`src/rtl/output_buffer.sv`:
```
// Decoupling FIFO between the filter output and the downstream sink.
// Both sides use four-phase req/ack handshakes, and each sample carries a rolling stream tag.
module output_buffer #(
    parameter int DWIDTH         = 16,
    parameter int DEPTH_LOG      = 4,
    parameter int NR_STREAMS     = 16,
    parameter int NR_STREAMS_LOG = 4
) (
    input  logic                        clk,
    input  logic                        rst,
    input  logic                        req_in,
    output logic                        ack_in,
    input  logic [0:DWIDTH-1]           data_in,
    output logic                        req_out,
    input  logic                        ack_out,
    output logic [0:DWIDTH-1]           data_out,
    output logic [0:NR_STREAMS_LOG-1]   stream_out,
    output logic [0:DEPTH_LOG]          count
);

    localparam int DEPTH = 1 << DEPTH_LOG;
    localparam logic [DEPTH_LOG:0]        COUNT_FULL = (DEPTH_LOG+1)'(DEPTH);
    localparam logic [NR_STREAMS_LOG-1:0] TAG_LAST   = NR_STREAMS_LOG'(NR_STREAMS-1);

    typedef enum logic {
        IN_IDLE,
        IN_ACK
    } in_state_t;

    typedef enum logic [1:0] {
        OUT_IDLE,
        OUT_REQ,
        OUT_WAIT
    } out_state_t;

    in_state_t                  in_state_q, in_state_d;
    out_state_t                 out_state_q, out_state_d;
    logic [DEPTH_LOG-1:0]       wr_ptr_q, wr_ptr_d;
    logic [DEPTH_LOG-1:0]       rd_ptr_q, rd_ptr_d;
    logic [NR_STREAMS_LOG-1:0]  tag_q, tag_d;
    logic [DEPTH_LOG:0]         count_q, count_d;
    logic                       ack_in_q, ack_in_d;
    logic                       req_out_q, req_out_d;
    logic [DWIDTH-1:0]          data_out_q, data_out_d;
    logic [NR_STREAMS_LOG-1:0]  stream_out_q, stream_out_d;
    logic                       push, pop;

    logic [DWIDTH-1:0]          mem_data_q [DEPTH];
    logic [NR_STREAMS_LOG-1:0]  mem_tag_q  [DEPTH];

    // Full is judged on the registered count, so a pop on the same edge cannot free a slot early.
    always_comb begin
        in_state_d = in_state_q;
        ack_in_d   = ack_in_q;
        push       = 1'b0;
        case (in_state_q)
            IN_IDLE: begin
                if (req_in && (count_q != COUNT_FULL)) begin
                    push       = 1'b1;
                    ack_in_d   = 1'b1;
                    in_state_d = IN_ACK;
                end
            end
            IN_ACK: begin
                if (!req_in) begin
                    ack_in_d   = 1'b0;
                    in_state_d = IN_IDLE;
                end
            end
            default: begin
                ack_in_d   = 1'b0;
                in_state_d = IN_IDLE;
            end
        endcase
        wr_ptr_d = push ? wr_ptr_q + 1'b1 : wr_ptr_q;
        if (push) tag_d = (tag_q == TAG_LAST) ? '0 : tag_q + 1'b1;
        else      tag_d = tag_q;
    end

    // The head entry stays counted while it is being offered; it is popped only on ack_out.
    always_comb begin
        out_state_d  = out_state_q;
        req_out_d    = req_out_q;
        data_out_d   = data_out_q;
        stream_out_d = stream_out_q;
        pop          = 1'b0;
        case (out_state_q)
            OUT_IDLE: begin
                if (count_q != '0) begin
                    data_out_d   = mem_data_q[rd_ptr_q];
                    stream_out_d = mem_tag_q[rd_ptr_q];
                    req_out_d    = 1'b1;
                    out_state_d  = OUT_REQ;
                end
            end
            OUT_REQ: begin
                if (ack_out) begin
                    req_out_d   = 1'b0;
                    pop         = 1'b1;
                    out_state_d = OUT_WAIT;
                end
            end
            OUT_WAIT: begin
                if (!ack_out) out_state_d = OUT_IDLE;
            end
            default: begin
                req_out_d   = 1'b0;
                out_state_d = OUT_IDLE;
            end
        endcase
        rd_ptr_d = pop ? rd_ptr_q + 1'b1 : rd_ptr_q;
        case ({push, pop})
            2'b10:   count_d = count_q + 1'b1;
            2'b01:   count_d = count_q - 1'b1;
            default: count_d = count_q;
        endcase
    end

    always_ff @(posedge clk or negedge rst) begin
        if (!rst) begin
            in_state_q   <= IN_IDLE;
            out_state_q  <= OUT_IDLE;
            wr_ptr_q     <= '0;
            rd_ptr_q     <= '0;
            tag_q        <= '0;
            count_q      <= '0;
            ack_in_q     <= 1'b0;
            req_out_q    <= 1'b0;
            data_out_q   <= '0;
            stream_out_q <= '0;
        end else begin
            in_state_q   <= in_state_d;
            out_state_q  <= out_state_d;
            wr_ptr_q     <= wr_ptr_d;
            rd_ptr_q     <= rd_ptr_d;
            tag_q        <= tag_d;
            count_q      <= count_d;
            ack_in_q     <= ack_in_d;
            req_out_q    <= req_out_d;
            data_out_q   <= data_out_d;
            stream_out_q <= stream_out_d;
        end
    end

    // Storage needs no reset: the pointers and count alone decide which entries are valid.
    always_ff @(posedge clk) begin
        if (push) begin
            mem_data_q[wr_ptr_q] <= data_in;
            mem_tag_q[wr_ptr_q]  <= tag_q;
        end
    end

    assign ack_in     = ack_in_q;
    assign req_out    = req_out_q;
    assign data_out   = data_out_q;
    assign stream_out = stream_out_q;
    assign count      = count_q;

endmodule

```
`config.mk`:
```
export PLATFORM = ihp-sg13g2
export DESIGN_NAME = output_buffer
export DESIGN_NICKNAME = d
export VERILOG_FILES = /design/src/rtl/output_buffer.sv
export SDC_FILE = /design/constraint.sdc
export NUM_CORES = 1
export LEC_CHECK = 0
export ABC_AREA = 1
export BUFFER_PORTS_ARGS = -buffer_cell sg13g2_buf_2
export CORE_MARGIN = 20
export CORE_UTILIZATION = 45
export CTS_CLUSTER_DIAMETER = 200
export CTS_CLUSTER_SIZE = 8
export DETAILED_ROUTE_END_ITERATION = 7
export SETUP_SLACK_MARGIN = 0.4
export SYNTH_ARGS = -nofsm -noshare
export SYNTH_HDL_FRONTEND = slang
export SYNTH_SLANG_ARGS = --single-unit
```
`constraint.sdc`:
```
create_clock -name clk -period 2.6 [get_ports clk]
set_input_delay 0 -clock clk [delete_from_list [all_inputs] [get_ports clk]]
set_output_delay 0 -clock clk [all_outputs]
set_load 0.02 [all_outputs]
```
Word-level counts from Yosys, hierarchy flattened
Memory sizes are Yosys's and may differ from the RTL's. A register that Yosys moved wholly into a read port is not among the register bits.
Index checks and enable logic that the tools add are counted.
Word-level totals
  input port bits: 20
  register bits: 22
  memories: 2
  word-level logic and storage cells: 58
  memory bits (writable): 320
Operators by class
  equal/unequal tests: 11
  muxes and demuxes: 20
  bitwise operators: 2
  reductions and logical operators: 10
  add/sub/neg operators: 5
Memories
  mem_data_q: words 16, bits a word 16, rd ports 1, clocked after Yosys merged registers in 1, wr ports 1, RTL line 48  | logic [DWIDTH-1:0] mem_data_q [DEPTH];
  mem_tag_q: words 16, bits a word 4, rd ports 1, clocked after Yosys merged registers in 1, wr ports 1, RTL line 49  | logic [NR_STREAMS_LOG-1:0] mem_tag_q [DEPTH];
Operators by type and width (number)
  $add 4x1->4 const B: 3
  $mux 1: 11
  $ne 2x2->1 const B: 5
  $pmux 5 s2: 1
  $mux 2: 3
  $pmux 2 s3: 1
  $reduce_and 3->1: 2
  $add 5x1->5 const B: 1
  $ne 5x5->1 const B: 1
  $reduce_bool 5->1: 1
  $sub 5x1->5 const B: 1
  $eq 2x1->1 const B: 2
  $eq 2x2->1 const B: 2
  $eq 4x4->1 const B: 1
  $mux 4: 1
  $pmux 1 s2: 2
  $reduce_and 2->1: 2
  $pmux 1 s3: 1
  $logic_not 1->1: 2
  $logic_not 2->1: 1
  $not 1->1: 2
  $reduce_bool 2->1: 1
  $logic_and 1x1->1: 1

Longest topological paths before layout
Gate-level depths: netlist of the first run.
  word-level depth: 6
  gate-level depth with buffers: 12

Worst setup path after synthesis of the first run
No wires, ideal clock.
  path kind: register to register
  start point: reg count_q[0], in the netlist count[4]
  end point: mem mem_tag_q[7][0]
  required time: 2.472 ns
  path slack: 1.401 ns
  clock period less this slack: 1.199 ns
  path buffers: 3
  setup time: 0.128 ns
  stages on the path, launching flop included: 10
  arrival time: 1.070 ns
  path through: dfrbpq_1 > nor2_2 > nand3_1 > nand2_2 > buf_8 > nor3_2 > nand2_1 > buf_2 > buf_4 > o21ai_1
On the way
  cells in the longest elaborated chain, start to end: 6
RTL lines
  start: declaration: RTL line 41  | logic [DEPTH_LOG:0] count_q, count_d;
  start signal: assignment: RTL line 137  | count_q <= count_d;
  $ne 5x5->1: RTL line 58  | if (req_in && (count_q != COUNT_FULL)) begin
  $logic_and 1x1->1: RTL line 58
  $mux 1: RTL line 58
  $mux 1: RTL line 56  | case (in_state_q)
  $mux 1: RTL line 147  | if (push) begin
  $mux 1 (implied by the code): RTL line 149  | mem_tag_q[wr_ptr_q] <= tag_q;
  end: declaration: RTL line 49
No other way between the ends.

Worst setup path after layout of the first run
  start point: reg count_q[0], in the netlist count[4]
  end point: mem mem_tag_q[13][0]
The elaborated chain is that of the path after synthesis.

==> reports/metrics.cfg, run 1 <==
[power]
power_frac_clock_pct=21.6
internal_power_mw=15.5
power_switching_share_pct=26.8
combPwrFrac_pct=24.1
leakage_nw=2100
switchingPower_mw=5.68
seq_power_share_pct=54.2
power.density_nw_per_um2=591
ir_drop_mv=24.9
finalPower_mw=21.2

[sta]
clock.fmax_mhz=530
period_minus_slack_ps=1890
tns_ps=0
slew_violations=0
worst_pin_slew_ps=383
rsz0062_at_grt=false
slew_headroom_pct=84.7
setup_violations=0
drv_fanout=0
finalHoldViolCount=0
finalCritPeriodShare_pct=72.5
fin_skew_ps=12.3

[logic_synthesis]
muxShareOfSynthArea_pct=0
syn_avg_cell_area_um2=16.9
synth_top_cell_area_share_pct=58.4
synthXorXnorAreaFrac_pct=0.526
yosysTopAreaCell=dfrbpq_1
synthDistinctLibCells=26
synth_area_um2=30400
yosys-top-cells-area=dfrbpq_1 58%, o21ai_1 11%, nand2_1 9.1%
synth_compound_area_share_pct=15.8
synth_comb_area_leader=simple AND/OR/NAND/NOR gates
ys_seq_elements=362
yosysWarnings=1
synth_simple_gate_area_share_pct=19.2
synth-seq-area-share_pct=58.4
syn_inst=1796

[flow_run]
cap_violations=0

[final_layout]
final_cell_mix=381 x o21ai_1, 380 x nand2_1, 362 x dfrbpq_1, 320 x tiehi, 211 x buf_1
final_layout_size_suffix_gt1_share_pct=6.40
syn_to_final_growth_pct=18.3
num-nets-final=2330
final_common_cell=o21ai_1
diodes=0

[clock_tree]
clock_path_buffers=3
cts_setup_buffers=0
cts_sinks=362
insertion_delay_ps=330
h-tree-depth=3
cts_resized=0
cts.hold.buffers_added=19
cts_made_buffers=55
clk_pin_slew_ps=30
cts_root_buffer=buf_8
cts_tree=done

[routing]
antenna_left=0
vias=13700
wirelength_um=63700
drc=0
via_per_inst=5.91
first_pass_iters=4
wire_per_inst_um=27.6
drtIter0Drc=721

[die]
rows=68
die_x_um=300
pin_count=47
tap-cell-count=0
initial_utilization_pct=45.6
die_area_um2=89900
die_h_um=300
core_area_um2=66600

[critical_path]
r2r-end=mem_tag_q[13][0]
r2r-start=count[4]
crit_arrival_ps=2070
slowest_delay_ps=250
cpMostUsedCell=buf_1
path_cells=nor2_2 > nand3_1 > nand2_2 > buf_1 > nor3_2 > nand2_2 > buf_1 > buf_1 > buf_1 > o21ai_1
critPathMaxFanout=8
worstSetupPathType=reg2reg
worstSetupStartpointType=flip-flop
crit_path_end_kind=flip-flop
cpLargestDelayFamily=buffers and inverters
rrSetupSlack_ps=710
required_ps=2790
r2r_cells=10
cp_slowest_cell=dfrbpq_1
critPathBufInv=4

[worst_hold_path]
hold_end=out_state_q[0]
hp-start=ack_out
holdPathStages=3
hp-class=in2reg

[global_routing]
first_global_vias=13900
antenna_found_initial=0
grt-ovfl-total=0
track_usage_pct=9.24
grt_pass1_wl_um=97200
grt_max_degree=9

[place]
io_buffers=46
place_congestion=0.478
dpl.hpwl_um=47700

[outcome]
status=finished clean

[logic make-up (layout without fill, tap and decap cells)]
kind of cell,Yosys count,count (layout)
and+or+nand+nor,721,721
AOI/OAI and AO/OA,506,506
DFF,362,362
buffers and inverters,195,391
xor gates and xnor gates,11,11
other,1,320
[state kept, by name, summed over array words and instances (netlist names)]
name,flops
wr_ptr_q,4
tag_q,4
mem_tag_q,64
count,5
req_out,1
rd_ptr_q,4
stream_out,4
mem_data_q,256
data_out,16
ack_in,1
out_state_q,2
in_state_q,1
[power groups by stage]
stage,logic (mW),registers (mW),clock network [mW]
2_1_floorplan,3.49,11.3,0
3_3_place_gp,4.96,11.5,0
3_5_place_dp,5.07,11.6,0
4_1_cts,5.12,11.5,4.62
5_1_grt,5.75,11.7,4.81
6_report,5.12,11.5,4.59
[tightest hold or removal path: cells and delay by family]
family	cells	cell delay, ps
AO/OA/AOI/OAI	1	60
buffers and inverters	2	420
[stage by stage]
| stage | cells | worst slack (ps) | hold slack, ps | area [um2] | util (%) |
|---|---|---|---|---|---|
| 2_1_floorplan | 2115 | 1400 | 81.3 | 32700 | - |
| 3_3_place_gp | 2234 | 813 | 162 | 33200 | 49.8 |
| 3_5_place_dp | 2234 | 756 | 177 | 33200 | 49.8 |
| 4_1_cts | 2311 | 716 | 170 | 35900 | 53.9 |
| 5_1_grt | 2311 | 549 | 176 | 35900 | 53.9 |
| 6_report | 2311 | 714 | 201 | 35900 | 53.9 |
[cells in the mapped netlist]
master and instances:
nand2_1 380, buf_4 57, buf_1 61, dfrbpq_1 362
a21oi_2 1, nand3_1 148, nor3_1 3, xor2_1 1
nand2_2 20, inv_2 6, buf_2 28, nor2_1 43
a21oi_1 65, buf_8 1, xnor2_1 10, tiehi 1
nor3_2 4, o21ai_1 381, a221oi_1 22, nand2b_1 110
nor2_2 4, a22oi_1 24, inv_1 42, nor2b_1 2
a21o_1 13, and2_1 7
[final cells by class]
type                            count  area (um2)
Fill cell                        3738       30700
Sequential cell                   362       17700
Multi-Input combinational cell   1238       10800
Clock buffer                       58        2430
Timing Repair Buffer              285        2350
Tie cell                          320        2320
Inverter                           48         272
[how the worst max path moves through the flow]
stage                        start                end  cells past startpoint
after floorplan           count[4]    mem_tag_q[7][0]                      9
after global placement    count[4]  mem_data_q[13][2]                     10
after detailed placement  count[4]  mem_data_q[5][11]                      9
after CTS                 count[4]  mem_data_q[5][11]                      9
after global routing      count[4]  mem_data_q[5][11]                      9
final                     count[4]   mem_tag_q[13][0]                     10
[metal layers]
layer / vias to the layer above / routed length (um) / global-route usage [%]
Metal2: 6354 / 31800 / 21.3
Metal1: 7054 / - / -
Metal3: 238 / 30600 / 16.1
Metal4: 7 / 1260 / 0.0144
Metal5: - / 85 / 0
Note: power is estimated with default switching activity, not from simulation.
==> inputs of run 2 (changes only) <==
- PLACE_DENSITY: default -> 0.66
- clock period: 2.6 -> 1.7 ns (I/O delays scaled with it)
==> reports/metrics.cfg, run 2 (same netlist as run 1, synthesis figures left out) <==
[outcome]
status=finished clean

[final_layout]
final_layout_size_suffix_gt1_share_pct=16.4
largest_reg_flops=256
stdcell_count=2432
final_common_cell=o21ai_1
syn_to_final_growth_pct=32.4
fill_cells=3353
diodes=0
final_cell_mix=381 x o21ai_1, 356 x dfrbpq_1, 334 x nand2_1, 320 x tiehi, 151 x buf_1
final_cell_area_um2=40200
num-nets-final=2451
top_register=mem_data_q

[global_routing]
first_global_vias=14300
grt_pass1_wl_um=98700
grt-ovfl-total=0
track_usage_pct=9.34
antenna_found_initial=0
grt_max_degree=9

[clock_tree]
clock_path_buffers=3
insertion_delay_ps=330
cts_sinks=362
cts_root_buffer=buf_8
clk_pin_slew_ps=30
h-tree-depth=3
cts_made_buffers=55
cts_tree=done

[place]
placedCellCount=2273
io_buffers=46
place_congestion=0.471
post_dp_cell_area_um2=33800
dpl.hpwl_um=48400

[sta]
drv_fanout=0
worst_pin_slew_ps=343
setup_violations=0
slew_violations=0
finalHoldViolCount=0
rsz0062_at_grt=true
finalCritPeriodShare_pct=82.4
clock.fmax_mhz=714
tns_ps=0
slew_headroom_pct=86.3
period_minus_slack_ps=1400
fin_skew_ps=7.18
hold_slack_ps=44.4

[die]
die_x_um=300
rows=68
die_h_um=300
initial_utilization_pct=45.6
die_area_um2=89900
pin_count=47
core_area_um2=66600
tap-cell-count=0

[critical_path]
critPathMaxFanout=8
worstSetupStartpointType=flip-flop
worstSetupPathType=reg2reg
required_ps=1900
crit_arrival_ps=1600
crit_path_end_kind=flip-flop

[routing]
antenna_left=0
drtIter0Drc=771
drc=0
wire_per_inst_um=27.6
vias=14400
via_per_inst=5.91
first_pass_iters=5
wirelength_um=67100

[worst_hold_path]
hp-class=in2reg

[power]
leakage_nw=1960
ir_drop_mv=30.5
power.density_nw_per_um2=843
finalPower_mw=33.9

[flow_run]
cap_violations=0

## run 2: cell types whose count changed in the layout (fill, tap and decap cells not counted), sizes merged
cell / before / now
buf: 324 / 446
dlygate4sd3: 19 / 18
## run 2: area by class of cell
type	instances	area (um2)	area share, %
sequential	362	17700	44.1
clock buffer	58	2430	6.06
multi-input combinational	1238	11100	27.5
timing repair buffer	406	6370	15.8
tie	320	2320	5.78
inverter	48	283	0.704
## run 2: where the power goes
part,switching (mW),internal (mW)
sequential,1.33,16.4
combinational,5.25,3.95
clock,2.45,4.55
## run 2: through the flow
| step | worst slack (ps) | utilization (%) |
|---|---|---|
| finish | 299 | 60.4 |
| global route | 227 | 60.4 |
| CTS | 363 | 55.7 |
| detailed placement | 163 | 50.7 |
| global placement | 184 | 50.7 |
| floorplan | 501 | - |
## run 2: repair_timing
action,in CTS,in global routing
cloned,0,0
hold buffers,18,0
setup endpoints to repair,319,299
pin swaps,9,31
setup buffers,41,42
gates resized for setup,71,335
hold endpoints to repair,63,0
## run 2: critical path: stages, from the launching register on
cell and delay, ps:
dfrbpq_2 190, nor2_2 50, nand3_1 40, buf_1 90
nand2_2 110, buf_1 120, nor3_2 120, buf_8 120
nand2_2 60, buf_8 130, buf_1 90, buf_1 80
o21ai_1 70
## run 2: routing by layer
metal	up-vias	routed length (um)	track usage [%]
Metal1	7306	-	-
Metal2	6704	34400	21.8
Metal3	365	30600	16.0
Metal4	2	2090	0.100
Metal5	-	0	0
## run 2: worst paths after layout
kind	to	from	slack (ps)	cells after the start
worst min-delay path	mem_data_q[8][1]	data_in[14]	40	3
max in group asynchronous	rd_ptr_q[1]	rst	880	4
min in group asynchronous	count[3]	rst	320	2
worst max-delay path	mem_data_q[10][3]	count[3]	300	12
worst max register to register	mem_data_q[10][3]	count[3]	300	12
worst min register to register	tag_q[0]	tag_q[0]	280	1
==> inputs of run 3 (changes only) <==
- ABC_AREA: 1 -> 0
- PLACE_DENSITY: 0.66 -> default
- clock period: 1.7 -> 1.3 ns (I/O delays scaled with it)
==> reports/metrics.cfg, run 3 <==
[critical_path]
critPathMaxFanout=7
worstSetupStartpointType=flip-flop
crit_arrival_ps=1460
worstSetupPathType=reg2reg
required_ps=1500
crit_path_end_kind=flip-flop

[die]
pin_count=47
rows=67
die_x_um=299
tap-cell-count=0
die_area_um2=89400
initial_utilization_pct=46.0
die_h_um=299
core_area_um2=65500

[place]
dpl.hpwl_um=37500
place_congestion=0.468
io_buffers=46

[sta]
tns_ps=0
fin_skew_ps=10.6
rsz0062_at_grt=true
drv_fanout=0
setup_violations=0
finalCritPeriodShare_pct=97.0
period_minus_slack_ps=1260
clock.fmax_mhz=793
slew_violations=0
slew_headroom_pct=87.8
worst_pin_slew_ps=305
finalHoldViolCount=0

[power]
finalPower_mw=45.5
ir_drop_mv=18.4
power.density_nw_per_um2=1160
leakage_nw=2010

[global_routing]
grt_pass1_wl_um=80500
track_usage_pct=7.91
antenna_found_initial=0
first_global_vias=10400
grt-ovfl-total=0
grt_max_degree=9

[logic_synthesis]
ys_top_cells_by_count=362 x dfrbpq_1, 340 x mux2_1, 100 x mux4_1, 55 x buf_1, 36 x buf_8
synth_top_cell_area_share_pct=58.8
synth-seq-area-share_pct=58.8
syn_avg_cell_area_um2=29.9
yosysTopAreaCell=dfrbpq_1
yosysWarnings=1
synth_compound_area_share_pct=0.523
yosys-top-cells-area=dfrbpq_1 59%, mux2_1 20%, mux4_1 13%
synth_comb_area_leader=multiplexers
syn_inst=1008
muxShareOfSynthArea_pct=33.1
synth_area_um2=30200
synthXorXnorAreaFrac_pct=0.914
yosysMostFrequentCell=dfrbpq_1
synth_ff_type=dfrbpq_1
ys_seq_elements=362
synthDistinctLibCells=29
synth_simple_gate_area_share_pct=1.89

[final_layout]
largest_reg_flops=256
final_cell_mix=349 x dfrbpq_1, 340 x mux2_1, 320 x tiehi, 100 x mux4_1, 99 x buf_16
diodes=0
num-nets-final=1600
final_common_cell=dfrbpq_1
fin_util_pct=59.9
final_layout_size_suffix_gt1_share_pct=19.9
top_register=mem_data_q
syn_to_final_growth_pct=30.1

[flow_run]
cap_violations=0

[routing]
antenna_left=0
vias=9402
wl_metal4_um=1060
drt-metal2-wl_um=29200
wire_per_inst_um=34.8
via_per_inst=5.95
drc=0
drtIter0Drc=288
metal3_length_um=24800
first_pass_iters=4
wirelength_um=55100

[clock_tree]
clock_path_buffers=3
insertion_delay_ps=330
cts_made_buffers=55
h-tree-depth=3
cts_root_buffer=buf_8
clk_pin_slew_ps=30
cts_tree=done
cts_sinks=362

[worst_hold_path]
hp-class=in2reg

[outcome]
status=finished clean

## run 3: cell types whose count changed after synthesis, moves of 53 or more
cell / change
mux2_1: +340
a21oi_1: -58
nand2b_1: -109
nand3_1: -144
mux4_1: +100
nand2_1: -371
buf_4: -53
o21ai_1: -375
## run 3: critical path: stages (launching register included)
cell and delay, ps:
dfrbpq_2 180, nor4_2 170, and2_2 200, nor3_2 70, buf_2 100, nand2_2 80, buf_8 100, buf_16 80
mux2_1 150
## run 3: where the power goes
group	internal, mW	switching (mW)
logic	8.62	4.41
registers	21.5	1.77
clock network	5.95	3.22
total	36.1	9.41
## run 3: repair_timing
item / 4_1_cts / 5_1_grt
resized for setup: 185 / 76
pin swaps: 22 / 24
hold buffers: 19 / 0
endpoints found under the hold margin: 79 / 0
setup endpoints to repair: 356 / 360
setup buffers: 45 / 38
## run 3: final timing paths
| path | start | end | slack (ps) | depth (start not counted) |
|---|---|---|---|---|
| max | count[1] | mem_data_q[14][8] | 40 | 8 |
| max in group asynchronous | rst | count[4] | 530 | 4 |
| max reg2reg | count[1] | mem_data_q[14][8] | 40 | 8 |
| min in group asynchronous | rst | data_out[1] | 300 | 2 |
| min | req_in | count[2] | 90 | 6 |
| min reg2reg | in_state_q | ack_in | 300 | 1 |
## run 3: layout make-up
cell class	count	area (um2)
clock buffers	58	2430
fillers	2984	26300
inverters	9	59.9
multi-input cells	531	11100
flip-flops and latches	362	17800
tie cells	320	2320
repair buffers	301	5600
## run 3: through the flow
step / hold WS [ps] / setup WS (ps) / cells / cell area, um2
final: 88.5 / 39.3 / 1581 / 39300
after global routing: 68.8 / -30.9 / 1581 / 39300
after CTS: 49.7 / 128 / 1543 / 38100
after detailed placement: 194 / -15.6 / 1421 / 33300
after global placement: 193 / -22.4 / 1421 / 33300
after floorplan: 84.6 / 114 / 1327 / 32700
## run 3: cells by family after synthesis
kind of cell | count (synthesis)
mux | 440
flops | 362
buf+inv | 114
simple gates | 56
xor+xnor | 19
compound gates | 16
other cells | 1
## run 3: routing by layer
metal / global-route usage (%) / up-vias / share of wire [%]
Metal5: 0 / - / 0
Metal2: 19.0 / 4356 / 53
Metal1: - / 4948 / -
Metal3: 13.2 / 98 / 45
Metal4: 0.0288 / 0 / 1.9
